==> config.mk <==
export PLATFORM = asap7
export DESIGN_NAME = branch_hazard_unit_flat
export DESIGN_NICKNAME = d
export VERILOG_FILES = /design/src/rtl/branch_hazard_unit_if.sv /design/src/rtl/branch_hazard_unit.sv /design/src/flat_wrapper.sv
export SDC_FILE = /design/constraint.sdc
export NUM_CORES = 1
export LEC_CHECK = 0
export BUFFER_PORTS_ARGS = -buffer_cell BUFx2_ASAP7_75t_R
export CAP_MARGIN = 15
export CELL_PAD_IN_SITES_DETAIL_PLACEMENT = 0
export CELL_PAD_IN_SITES_GLOBAL_PLACEMENT = 1
export CORE_AREA = 1 1 8.8 9.8
export CORNER = BC
export DETAILED_ROUTE_END_ITERATION = 16
export DIE_AREA = 0 0 9.8 10.8
export PLACE_DENSITY_LB_ADDON = 0.1
export SLEW_MARGIN = 10
export SYNTH_ARGS = -nofsm -noshare
export SYNTH_HDL_FRONTEND = slang
export SYNTH_SLANG_ARGS = --single-unit
==> constraint.sdc <==
# times in ps, capacitances in fF
create_clock -name clock -period 250 [get_ports clock]
set_input_delay 12.5 -clock clock [delete_from_list [all_inputs] [get_ports clock]]
set_output_delay 12.5 -clock clock [all_outputs]
set_load 2 [all_outputs]
==> src/rtl/branch_hazard_unit_if.sv <==
// Branch-operand hazard bundle between the pipeline control and the hazard unit.
// The pipeline side is the master; the hazard unit is the slave.
interface branch_hazard_unit_if #(
    parameter int REG_AW = 5,
    parameter int CNT_W  = 16
);
    logic              id_branch;
    logic              id_uses_rt;
    logic [REG_AW-1:0] id_rs;
    logic [REG_AW-1:0] id_rt;
    logic              id_flush;
    logic              ex_regwrite;
    logic              ex_memread;
    logic [REG_AW-1:0] ex_dst;
    logic              mem_regwrite;
    logic              mem_memread;
    logic [REG_AW-1:0] mem_dst;
    logic              wb_regwrite;
    logic [REG_AW-1:0] wb_dst;
    logic              stall;
    logic [1:0]        fwd_a;
    logic [1:0]        fwd_b;
    logic              busy;
    logic [CNT_W-1:0]  stall_cycles;

    modport master (
        output id_branch, id_uses_rt, id_rs, id_rt, id_flush,
        output ex_regwrite, ex_memread, ex_dst,
        output mem_regwrite, mem_memread, mem_dst,
        output wb_regwrite, wb_dst,
        input  stall, fwd_a, fwd_b, busy, stall_cycles
    );

    modport slave (
        input  id_branch, id_uses_rt, id_rs, id_rt, id_flush,
        input  ex_regwrite, ex_memread, ex_dst,
        input  mem_regwrite, mem_memread, mem_dst,
        input  wb_regwrite, wb_dst,
        output stall, fwd_a, fwd_b, busy, stall_cycles
    );
endinterface

==> src/rtl/branch_hazard_unit.sv <==
// ID-stage branch operand hazard unit: selects comparator forwarding sources
// or holds IF/ID for a counted number of cycles while a producer drains.
module branch_hazard_unit #(
    parameter int REG_AW   = 5,
    parameter int LOAD_LAT = 1,
    parameter int CNT_W    = 16
) (
    input logic                  clock,
    input logic                  reset_n,
    branch_hazard_unit_if.slave  bus
);

    typedef enum logic {
        S_IDLE,
        S_HOLD
    } state_t;

    localparam logic [3:0] NEED_EX_ALU = 4'd1;
    localparam logic [3:0] NEED_EX_LD  = 4'(LOAD_LAT + 1);
    localparam logic [3:0] NEED_MEM_LD = 4'(LOAD_LAT);

    state_t           r_state;
    state_t           w_state_nxt;
    logic [2:0]       r_rem;
    logic [2:0]       w_rem_nxt;
    logic [CNT_W-1:0] r_cnt;

    logic       w_ex_rs;
    logic       w_ex_rt;
    logic       w_mem_rs;
    logic       w_mem_rt;
    logic       w_wb_rs;
    logic       w_wb_rt;
    logic [3:0] w_need_rs;
    logic [3:0] w_need_rt;
    logic [3:0] w_need;
    logic       w_eval;
    logic       w_stall;
    logic       w_busy;
    logic       w_stall_out;
    logic [1:0] w_fwd_a;
    logic [1:0] w_fwd_b;

    // A write to r0 never creates a dependency, so src==0 masks every match.
    assign w_ex_rs = bus.ex_regwrite && (bus.ex_dst == bus.id_rs)
                     && (bus.id_rs != '0);
    assign w_ex_rt = bus.id_uses_rt && bus.ex_regwrite
                     && (bus.ex_dst == bus.id_rt) && (bus.id_rt != '0);
    assign w_mem_rs = bus.mem_regwrite && (bus.mem_dst == bus.id_rs)
                      && (bus.id_rs != '0);
    assign w_mem_rt = bus.id_uses_rt && bus.mem_regwrite
                      && (bus.mem_dst == bus.id_rt) && (bus.id_rt != '0);
    assign w_wb_rs = bus.wb_regwrite && (bus.wb_dst == bus.id_rs)
                     && (bus.id_rs != '0);
    assign w_wb_rt = bus.id_uses_rt && bus.wb_regwrite
                     && (bus.wb_dst == bus.id_rt) && (bus.id_rt != '0);

    always_comb begin
        w_need_rs = 4'd0;
        if (w_ex_rs)
            w_need_rs = bus.ex_memread ? NEED_EX_LD : NEED_EX_ALU;
        else if (w_mem_rs && bus.mem_memread)
            w_need_rs = NEED_MEM_LD;
    end

    always_comb begin
        w_need_rt = 4'd0;
        if (w_ex_rt)
            w_need_rt = bus.ex_memread ? NEED_EX_LD : NEED_EX_ALU;
        else if (w_mem_rt && bus.mem_memread)
            w_need_rt = NEED_MEM_LD;
    end

    assign w_need = (w_need_rs > w_need_rt) ? w_need_rs : w_need_rt;
    assign w_eval = bus.id_branch && !bus.id_flush;

    // r_rem counts HOLD cycles still owed after the current one.
    always_comb begin
        w_state_nxt = r_state;
        w_rem_nxt   = r_rem;
        w_stall     = 1'b0;
        w_busy      = 1'b0;
        unique case (r_state)
            S_IDLE: begin
                if (w_eval && (w_need != 4'd0)) begin
                    w_stall = 1'b1;
                    if (w_need > 4'd1) begin
                        w_state_nxt = S_HOLD;
                        w_rem_nxt   = 3'(w_need - 4'd1);
                    end
                end
            end
            S_HOLD: begin
                w_busy = 1'b1;
                if (bus.id_flush) begin
                    w_state_nxt = S_IDLE;
                    w_rem_nxt   = 3'd0;
                end else begin
                    w_stall = 1'b1;
                    if (r_rem <= 3'd1) begin
                        w_state_nxt = S_IDLE;
                        w_rem_nxt   = 3'd0;
                    end else begin
                        w_rem_nxt = r_rem - 3'd1;
                    end
                end
            end
            default: begin
                w_state_nxt = S_IDLE;
                w_rem_nxt   = 3'd0;
            end
        endcase
    end

    always_ff @(posedge clock or negedge reset_n) begin
        if (!reset_n) begin
            r_state <= S_IDLE;
            r_rem   <= 3'd0;
        end else begin
            r_state <= w_state_nxt;
            r_rem   <= w_rem_nxt;
        end
    end

    // Gating with reset lets a mid-hold reset drop stall without a clock edge.
    assign w_stall_out = reset_n && w_stall;

    always_ff @(posedge clock or negedge reset_n) begin
        if (!reset_n)
            r_cnt <= '0;
        else if (w_stall_out && (r_cnt != '1))
            r_cnt <= r_cnt + CNT_W'(1);
    end

    always_comb begin
        w_fwd_a = 2'b00;
        if (bus.id_branch && !w_stall_out) begin
            unique case (1'b1)
                (w_mem_rs && !bus.mem_memread): w_fwd_a = 2'b01;
                (!(w_mem_rs && !bus.mem_memread) && w_wb_rs): w_fwd_a = 2'b10;
                default: w_fwd_a = 2'b00;
            endcase
        end
    end

    always_comb begin
        w_fwd_b = 2'b00;
        if (bus.id_branch && !w_stall_out) begin
            unique case (1'b1)
                (w_mem_rt && !bus.mem_memread): w_fwd_b = 2'b01;
                (!(w_mem_rt && !bus.mem_memread) && w_wb_rt): w_fwd_b = 2'b10;
                default: w_fwd_b = 2'b00;
            endcase
        end
    end

    assign bus.stall        = w_stall_out;
    assign bus.busy         = reset_n && w_busy;
    assign bus.fwd_a        = w_fwd_a;
    assign bus.fwd_b        = w_fwd_b;
    assign bus.stall_cycles = r_cnt;

endmodule

==> src/flat_wrapper.sv <==
// flat-port wrapper written by rule: the top's interface ports become plain ports
module branch_hazard_unit_flat 
#(
    parameter int REG_AW   = 5,
    parameter int LOAD_LAT = 1,
    parameter int CNT_W    = 16
)
  (clock, reset_n, bus_id_branch, bus_id_uses_rt, bus_id_rs, bus_id_rt, bus_id_flush, bus_ex_regwrite, bus_ex_memread, bus_ex_dst, bus_mem_regwrite, bus_mem_memread, bus_mem_dst, bus_wb_regwrite, bus_wb_dst, bus_stall, bus_fwd_a, bus_fwd_b, bus_busy, bus_stall_cycles);
  branch_hazard_unit_if #(.REG_AW(REG_AW), .CNT_W(CNT_W)) bus_i ();
  input logic clock;
  input logic reset_n;
  input wire logic [$bits(bus_i.id_branch)-1:0] bus_id_branch;
  input wire logic [$bits(bus_i.id_uses_rt)-1:0] bus_id_uses_rt;
  input wire logic [$bits(bus_i.id_rs)-1:0] bus_id_rs;
  input wire logic [$bits(bus_i.id_rt)-1:0] bus_id_rt;
  input wire logic [$bits(bus_i.id_flush)-1:0] bus_id_flush;
  input wire logic [$bits(bus_i.ex_regwrite)-1:0] bus_ex_regwrite;
  input wire logic [$bits(bus_i.ex_memread)-1:0] bus_ex_memread;
  input wire logic [$bits(bus_i.ex_dst)-1:0] bus_ex_dst;
  input wire logic [$bits(bus_i.mem_regwrite)-1:0] bus_mem_regwrite;
  input wire logic [$bits(bus_i.mem_memread)-1:0] bus_mem_memread;
  input wire logic [$bits(bus_i.mem_dst)-1:0] bus_mem_dst;
  input wire logic [$bits(bus_i.wb_regwrite)-1:0] bus_wb_regwrite;
  input wire logic [$bits(bus_i.wb_dst)-1:0] bus_wb_dst;
  output wire logic [$bits(bus_i.stall)-1:0] bus_stall;
  output wire logic [$bits(bus_i.fwd_a)-1:0] bus_fwd_a;
  output wire logic [$bits(bus_i.fwd_b)-1:0] bus_fwd_b;
  output wire logic [$bits(bus_i.busy)-1:0] bus_busy;
  output wire logic [$bits(bus_i.stall_cycles)-1:0] bus_stall_cycles;
  assign bus_i.id_branch = bus_id_branch;
  assign bus_i.id_uses_rt = bus_id_uses_rt;
  assign bus_i.id_rs = bus_id_rs;
  assign bus_i.id_rt = bus_id_rt;
  assign bus_i.id_flush = bus_id_flush;
  assign bus_i.ex_regwrite = bus_ex_regwrite;
  assign bus_i.ex_memread = bus_ex_memread;
  assign bus_i.ex_dst = bus_ex_dst;
  assign bus_i.mem_regwrite = bus_mem_regwrite;
  assign bus_i.mem_memread = bus_mem_memread;
  assign bus_i.mem_dst = bus_mem_dst;
  assign bus_i.wb_regwrite = bus_wb_regwrite;
  assign bus_i.wb_dst = bus_wb_dst;
  assign bus_stall = bus_i.stall;
  assign bus_fwd_a = bus_i.fwd_a;
  assign bus_fwd_b = bus_i.fwd_b;
  assign bus_busy = bus_i.busy;
  assign bus_stall_cycles = bus_i.stall_cycles;
  branch_hazard_unit #(.REG_AW(REG_AW), .LOAD_LAT(LOAD_LAT), .CNT_W(CNT_W)) u_core (.clock(clock), .reset_n(reset_n), .bus(bus_i));
endmodule
======== Word-level counts from Yosys, hierarchy flattened ========
Index checks and enable logic that the tools add are counted.
word-level totals
  bits in registers ....................... 20
  word-level logic and storage cells ...... 79
  input bits .............................. 35
operators by class
  bitwise logic cells ..................... 1
  muxes and demuxes ....................... 24
  $lt $le $gt $ge ......................... 3
  reductions and logical operators ........ 36
  add/sub/neg operators ................... 3
  eq/ne operators ......................... 9
operators with widths
  kind                                                            count
  == test 5 bit                                                   6
  logical AND 1 bit                                               27
  adder 16 x 1 -> 16 bit, second input constant                   1
  inequality test 16 bit, second input constant                   1
  2-to-1 mux 3 bit                                                4
  2-to-1 mux 4 bit                                                3
  nonzero test 5 bit                                              2
  2-to-1 mux 1 bit                                                9
  case mux 2 bit (2 select lines)                                 2
  2-to-1 mux 2 bit                                                3
  case mux 3 bit (2 select lines)                                 1
  subtractor 3 x 1 -> 3 bit, second input constant                2
  zero test 1 bit                                                 5
  greater-than comparator 4 x 1 -> 1 bit, second input constant   1
  greater-than comparator 4 bit                                   1
  inequality test 2 x 1 -> 1 bit, second input constant           2
  case mux 1 bit (2 select lines)                                 2
  nonzero test 4 bit                                              1
  less-or-equal comparator 3 x 1 -> 1 bit, second input constant  1
  AND reduction 2 bit                                             1
  inverter 1 bit                                                  1

======== Longest topological paths before layout ========
Gate-level depths: netlist of the first run.
  depth after elaboration ................. 16
  gate-level depth with buffers ........... 9

======== Least setup slack after synthesis of the first run ========
Ideal clock, no wire load.
  kind .................................... flip-flop to flip-flop
  start point ............................. register u_core.r_cnt[1] (netlist: u_core.bus.stall_cycles[1])
  end point ............................... register u_core.r_cnt[12] (netlist: u_core.bus.stall_cycles[12])
  slack ................................... -9.5 ps
  arrival ................................. 244.8 ps
  buffers on the path ..................... 1
  required time ........................... 235.3 ps
  library setup time ...................... 14.7 ps
  cell stages (with the launch flop) ...... 9
  path through ............................ DFFASRHQNx1 OR4x2 OR4x2 OR5x1 OR2x2 OA21x2 BUFx6f NAND2x2 OA22x2
between the ends
  word-level cells in the longest chain between the ends .. 2
  elaborated cells on any way between the ends .. 3
ends and longest elaborated chain
  item                                                                            line                       RTL
  from (decl)                                                                     branch_hazard_unit.sv:26   logic [CNT_W-1:0] r_cnt;
  from (signal assigned)                                                          branch_hazard_unit.sv:132  r_cnt <= r_cnt + CNT_W'(1);
  parallel branches: the longest is 2 deep, another holds adder 16 x 1 -> 16 bit  --
Parallel ways; which one is timed is not known.
A chain may end at the register's enable or synchronous reset.

======== Final worst setup path of the first run ========
  start point ............................. register u_core.r_cnt[6] (netlist: u_core.bus.stall_cycles[6])
  end point ............................... register u_core.r_cnt[2] (netlist: u_core.bus.stall_cycles[2])
between the ends
  word-level cells in the longest chain between the ends .. 2
ends and longest elaborated chain
  item                    line                       RTL
  inequality test 16 bit  branch_hazard_unit.sv:131  else if (w_stall_out && (r_cnt != '1))
  logical AND 1 bit       branch_hazard_unit.sv:131
Every way passes these cells.

==> results of run 1 <==
## layout by cell type, fill, tap and decap left out
master and n:
OA222x2 1, TIEHIx1 20, AND4x1 7, OR3x4 1
OAI21x1 1, XNOR2x1 10, NAND2x2 1, BUFx3 14
AND4x2 3, OA22x2 3, BUFx2 61, OR3x1 3
NAND3x1 1, OA211x2 2, OAI22x1 1, OR4x1 2
OA21x2 4, BUFx8 1, AOI21x1 4, AO22x1 1
AND5x1 6, AO21x1 5, NOR2x1 2, OR4x2 2
OR5x1 2, AOI22x1 1, AND2x2 4, OR2x2 3
NAND2x1 3, XNOR2x2 27, INVx1 33, DFFASRHQNx1 20
AO221x1 1, XOR2x2 1, AND3x1 5, AND3x2 8
## synth_stat cells (all sizes together)
cell        n
AND2        4
AND3       13
AND4       10
AND5        6
AO21        5
AO22        1
AO221       1
AOI21       4
AOI22       1
BUF         3
DFFASRHQN  20
INV        33
NAND2       4
NAND3       1
NOR2        2
OA21        3
OA211       2
OA22        3
OA222       1
OAI21       1
OAI22       1
OR2         3
OR3         4
OR4         4
OR5         2
TIEHI       1
XNOR2      37
XOR2        1
## worst min path at each step
stage,startpoint,end,slack (ps),cells past startpoint
after floorplan,reset_n,u_core.bus.stall_cycles[0]$_DFFE_PN0P_,-4,0
after CTS,reset_n,u_core.bus.stall_cycles[1]$_DFFE_PN0P_,3,3
final,reset_n,u_core.bus.stall_cycles[2]$_DFFE_PN0P_,0.5,3
after global placement,reset_n,u_core.bus.stall_cycles[1]$_DFFE_PN0P_,31,2
after detailed placement,reset_n,u_core.bus.stall_cycles[1]$_DFFE_PN0P_,31,2
after global routing,reset_n,u_core.bus.stall_cycles[2]$_DFFE_PN0P_,0.4,3
## kinds of logic (layout without fill, tap and decap cells)
family          after synthesis  after routing  share of synthesized area [%]
compound gates               23             24                           11.5
xor+xnor                     38             38                           26.2
buf+inv                      36            109                           7.35
flops                        20             20                           31.9
other cells                   1             20                          0.184
simple gates                 53             53                           22.9
## state kept, by name (all words and copies together), names as in the netlist
| name | flops |
|---|---|
| u_core.bus.stall_cycles | 16 |
| u_core.r_rem | 3 |
| u_core.r_state | 1 |
## worst min-delay path: stages
cell and delay, ps:
BUFx2 10, BUFx2 13, BUFx3 25
## what timing repair did
item                                   in CTS  in global routing
pin swaps                                   0                  5
resized for setup                           0                  0
setup endpoints to repair                  10                  5
gates cloned                                1                  0
hold buffers                                2                  0
setup buffers                               3                  0
endpoints found under the hold margin      21                  0
## cell type report
| class | instances | share of cell area (%) |
|---|---|---|
| Tie cell | 20 | 2.72 |
| Sequential cell | 20 | 23.6 |
| Tap cell | 64 | 5.81 |
| Clock buffer | 4 | 1.23 |
| Timing Repair Buffer | 72 | 17.0 |
| Inverter | 33 | 4.49 |
| Multi-Input combinational cell | 115 | 45.2 |
## per-stage QoR
stage	std cells	area (µm²)	TNS, ps	hold slack [ps]	worst slack, ps
CTS	328	32.1	0	2.81	1.13
global route	328	32.1	-0.515	0.403	-0.515
finish	328	32.1	0	0.505	5.55
detailed placement	318	31.2	-37.7	31.2	-7.27
global placement	318	31.2	-20.4	31.5	-4.49
floorplan	190	24.6	-46.1	-4.40	-8.19
## metal layers
metal	part of all wire, %	up-vias
M2	40	996
M3	48	89
M1	-	733
M4	5.3	32
M6	0	0
M7	0	-
M5	6.0	0
## power breakdown
part	total [mW]	switching, mW	internal [mW]
Sequential	0.158	0.0221	0.135
Combinational	0.242	0.108	0.134
Clock	0.0731	0.0387	0.0343
==> impl_results.md, run 1 <==
- Synthesized area per cell: 0.139 µm²
- Gr ovfl total: 0
- HP Class: input pin to async pin
- Avg WL per Cell: 1.62 µm
- Grt M2 use: 13.5%
- Hold Vio Cnt, Final: 0
- Area Overhead vs Synth: 35.0%
- Final min period: 244 ps
- Cells after synthesis: 171
- GR Util All Layers: 6.33%
- Crit path from: u_core.bus.stall_cycles[6]$_DFFE_PN0P_
- Worst IR Drop VDD: 2.72 mV
- Worst Path Required: 273 ps
- Die height: 10.8 µm
- Cell row count: 32
- Synth area leaders: DFFASRHQNx1 (32%), XNOR2x2 (18%), XNOR2x1 (7.4%)
- Crit Path Class: flop to flop
- Worst path depth: 7
- FF/Latch Area: 7.58 µm²
- Hpwl dp: 437 µm
- # DRC: 0
- Worst-case reg-to-reg path depth: 7
- Crit path to: u_core.bus.stall_cycles[2]$_DFFE_PN0P_
- Total number of vias: 1850
- Worst-case clock buffer depth: 2
- H-tree depth: 1
- CP Cell Sequence: OR4x1 -> OR4x2 -> OR5x1 -> OR2x2 -> OA21x2 -> AND4x2 -> XNOR2x2
- Busiest layer in global routing: M2
- Die width: 9.80 µm
- FF-to-FF End: u_core.bus.stall_cycles[2]$_DFFE_PN0P_
- Top-area cell type share of the netlist area: 31.9%
- Port Buffers: 56
- M4 Usage GRT: 1.90%
- M3 wire length: 256 µm
- Final wirelength: 531 µm
- Final ANT Viol Nets: 0
- Synth cell types: 36
- Die area: 106 µm²
- Worst-path clk slew: 27 ps
- Final Setup Violations: 0
- RSZ-0062 raised after global routing: true
- Largest net degree at the start of global routing: 22
- Max cap viols: 0
- First-pass GRT wire length: 851 µm
- CP endpoint kind: flop
- Clock sink count: 20
- TritonCTS clock tree: built
- YS warnings: 1
- Initial core utilization: 35.7%
- Critical Path Max Stage Delay: 47 ps
- Pwr Density: 14700 mW/mm²
- Skew-Pair Late Insertion Delay: 35 ps
- Slowest library cell on the worst path: DFFASRHQNx1
- Critical Path AT: 268 ps
- Num CTS Buffers: 3
- Fmax: 4090 MHz
- R2r setup slk: 6 ps
- Worst Path Buf+Inv: 0
- Final cycle utilization of the critical path: 97.8%
- Worst setup SP type: flop
- Seq/Total Area, Yosys: 31.9%
- M3 usage: 13.0%
- Fillcell total: 401
- P_leak: 20.4 nW
- First-pass DRT Iterations: 2
- Worst-margin pin slew: 52.2 ps
- Area of the multi-input gates: 14.5 µm²
- N_diodes: 0
- Nets: 300
- Share of layout cells above drive strength 1: 51.5%
- Top delay family on crit path: simple AND/OR/NAND/NOR gates
- Worst-path fanout max: 6
- Max-Slew Margin vs Limit: 83.7%
- Vias per Instance: 5.64
- Vias in the first global route: 1861
- Synth area leader: DFFASRHQNx1
- Launch point of the worst reg-to-reg path: u_core.bus.stall_cycles[6]$_DFFE_PN0P_
- Post-Route Skew: 3.40 ps
- Core area: 66.7 µm²
- Status: completed
- DRT M2 WL: 212 µm
- Synthesized area: 23.8 µm²
- Slew Viols, Final: 0
- CTS Root Buffer Type: BUFx2
- Power, Total: 0.473 mW
- Number of synthesized register bits: 20
- GPL Wtd Cong: 0.529
- IO Pins: 57
- Initial DRC Count: 23
- Final core occ: 48.2%
- M4 WL: 28 µm
Note: power is estimated with default switching activity, not from simulation.
==> run 2, diff against run 1 <==
--- a/config.mk
+++ b/config.mk
@@ -13,7 +13,7 @@
 export CORNER = BC
 export DETAILED_ROUTE_END_ITERATION = 16
 export DIE_AREA = 0 0 9.8 10.8
-export PLACE_DENSITY_LB_ADDON = 0.1
+export PLACE_DENSITY = 0.86
 export SLEW_MARGIN = 10
 export SYNTH_ARGS = -nofsm -noshare
 export SYNTH_HDL_FRONTEND = slang
==> impl_results.md, run 2 (same netlist as run 1, synthesis figures left out) <==
- Status: completed
- Fillcell total: 341
- Cells after DPL: 321
- Slew Viols, Final: 0
- Fmax: 4090 MHz
- First-pass GRT wire length: 855 µm
- Critical Path Max Stage Delay: 47 ps
- Hpwl dp: 445 µm
- Post-CTS Setup Inserts: 0
- CP Cell Sequence: OR4x2 -> OR4x2 -> OR5x1 -> OR2x2 -> OA21x2 -> AND4x2 -> XNOR2x2
- Most common cell after layout, fill and taps aside: BUFx2
- Vias per Instance: 5.63
- Cell row count: 32
- Die area: 106 µm²
- CTS Root Buffer Type: BUFx2
- HP Class: input pin to async pin
- Final min period: 244 ps
- Die width: 9.80 µm
- Launch point of the worst reg-to-reg path: u_core.bus.stall_cycles[3]$_DFFE_PN0P_
- Final std cells w/o fill: 328
- Busiest layer in global routing: M3
- Crit path top cell by count: OR4x2
- P_leak: 20.4 nW
- Most frequent cells in the layout: BUFx2 (61), INVx1 (33), XNOR2x2 (27)
- Initial core utilization: 35.7%
- Final Worst Setup Slack: 5.65 ps
- Max cap viols: 0
- Final wirelength: 511 µm
- Area Overhead vs Synth: 35.0%
- M4 Usage GRT: 3.49%
- Max-Slew Margin vs Limit: 85.3%
- # DRC: 0
- Vias in the first global route: 1900
- Total number of vias: 1845
- Skew-Pair Late Insertion Delay: 35 ps
- Worst setup SP type: flop
- Worst Path Required: 272 ps
- M3 usage: 12.9%
- Worst-case clock buffer depth: 2
- Avg WL per Cell: 1.56 µm
- FF/Latch Area: 7.58 µm²
- Worst-path fanout max: 6
- Final Setup Violations: 0
- Worst IR Drop VDD: 3.09 mV
- Nets: 300
- Clock sink count: 20
- Slowest library cell on the worst path: DFFASRHQNx1
- Grt M2 use: 12.1%
- Final ANT Viol Nets: 0
- Initial DRC Count: 17
- Hold Vio Cnt, Final: 0
- First-pass DRT Iterations: 3
- Critical Path AT: 267 ps
- Worst-margin pin slew: 47.2 ps
- Hold slack: 2.93 ps
- Core area: 66.7 µm²
- Final cycle utilization of the critical path: 97.7%
- Max FFs per register: 16
- Post-Route Skew: 3.04 ps
- Worst-case reg-to-reg path depth: 7
- Post-place setup slack: 3.34 ps
- Num CTS Buffers: 3
- Crit Path Class: flop to flop
- CP endpoint kind: flop
- Share of layout cells above drive strength 1: 51.5%
- Largest net degree at the start of global routing: 22
- Port Buffers: 56
- TritonCTS clock tree: built
- Gr ovfl total: 0
- GR Util All Layers: 6.28%
- IO Pins: 57
- Area of the multi-input gates: 14.5 µm²
- Worst-path clk slew: 26 ps
- Pwr Density: 14800 mW/mm²
- H-tree depth: 1
- Die height: 10.8 µm
- R2r setup slk: 6 ps
- GPL Wtd Cong: 0.545
- N_diodes: 0
- RSZ-0062 raised after global routing: false
- FF-to-FF End: u_core.bus.stall_cycles[5]$_DFFE_PN0P_
==> run 2: cell counts in the layout (fill, tap and decap cells not counted) <==
Identical to the previous run, type by type.
==> run 2: stage by stage <==
stage	TNS [ps]	utilization [%]	power (mW)	instance area (µm²)
floorplan	-46.1	-	0.317	24.6
global placement	0	47.2	0.405	31.5
detailed placement	0	47.2	0.408	31.5
CTS	0	48.2	0.479	32.1
global route	0	48.2	0.494	32.1
finish	0	48.2	0.477	32.1
==> run 2: worst max-delay path, delay by kind of cell (launching register included) <==
family / cells / cell delay [ps]
DFF: 1 / 47
AOI/OAI and AO/OA: 1 / 25
xor gates and xnor gates: 1 / 19
and+or+nand+nor: 5 / 140
==> run 2: worst max-delay path by stage <==
| stage | startpoint | endpoint |
|---|---|---|
| 5_1_grt | u_core.bus.stall_cycles[3]$_DFFE_PN0P_ | u_core.bus.stall_cycles[5]$_DFFE_PN0P_ |
| 6_report | u_core.bus.stall_cycles[3]$_DFFE_PN0P_ | u_core.bus.stall_cycles[5]$_DFFE_PN0P_ |
| 4_1_cts | u_core.bus.stall_cycles[3]$_DFFE_PN0P_ | u_core.bus.stall_cycles[5]$_DFFE_PN0P_ |
| 2_1_floorplan | u_core.bus.stall_cycles[1]$_DFFE_PN0P_ | u_core.bus.stall_cycles[12]$_DFFE_PN0P_ |
| 3_3_place_gp | u_core.bus.stall_cycles[3]$_DFFE_PN0P_ | u_core.bus.stall_cycles[5]$_DFFE_PN0P_ |
| 3_5_place_dp | u_core.bus.stall_cycles[3]$_DFFE_PN0P_ | u_core.bus.stall_cycles[5]$_DFFE_PN0P_ |
==> run 2: repair_timing <==
action                                  4_1_cts  5_1_grt
endpoints found under the setup margin        1        0
hold endpoints to repair                     21        0
gates resized for setup                       0        0
hold buffers                                  2        0
==> run 2: layout make-up <==
cell class	count	share of cell area (%)
clock buffers	4	1.23
inverters	33	4.49
multi-input cells	115	45.2
flip-flops and latches	20	23.6
well taps	64	5.81
tie cells	20	2.72
repair buffers	72	17.0
==> run 2: routing by layer <==
metal  routed length [µm]  vias up  share of wire [%]
M6                      0        0                  0
M2                    184      981                 36
M5                     14        0                2.7
M3                    244      116                 48
M4                     66       12                 13
M7                      0        -                  0
M1                      -      736                  -
==> run 2: power by group <==
part           total [mW]  switching (mW)  internal, mW  leakage, nW
combinational       0.247           0.109         0.137         17.7
clock              0.0723          0.0379        0.0343        0.283
sequential          0.158          0.0227         0.135         2.41
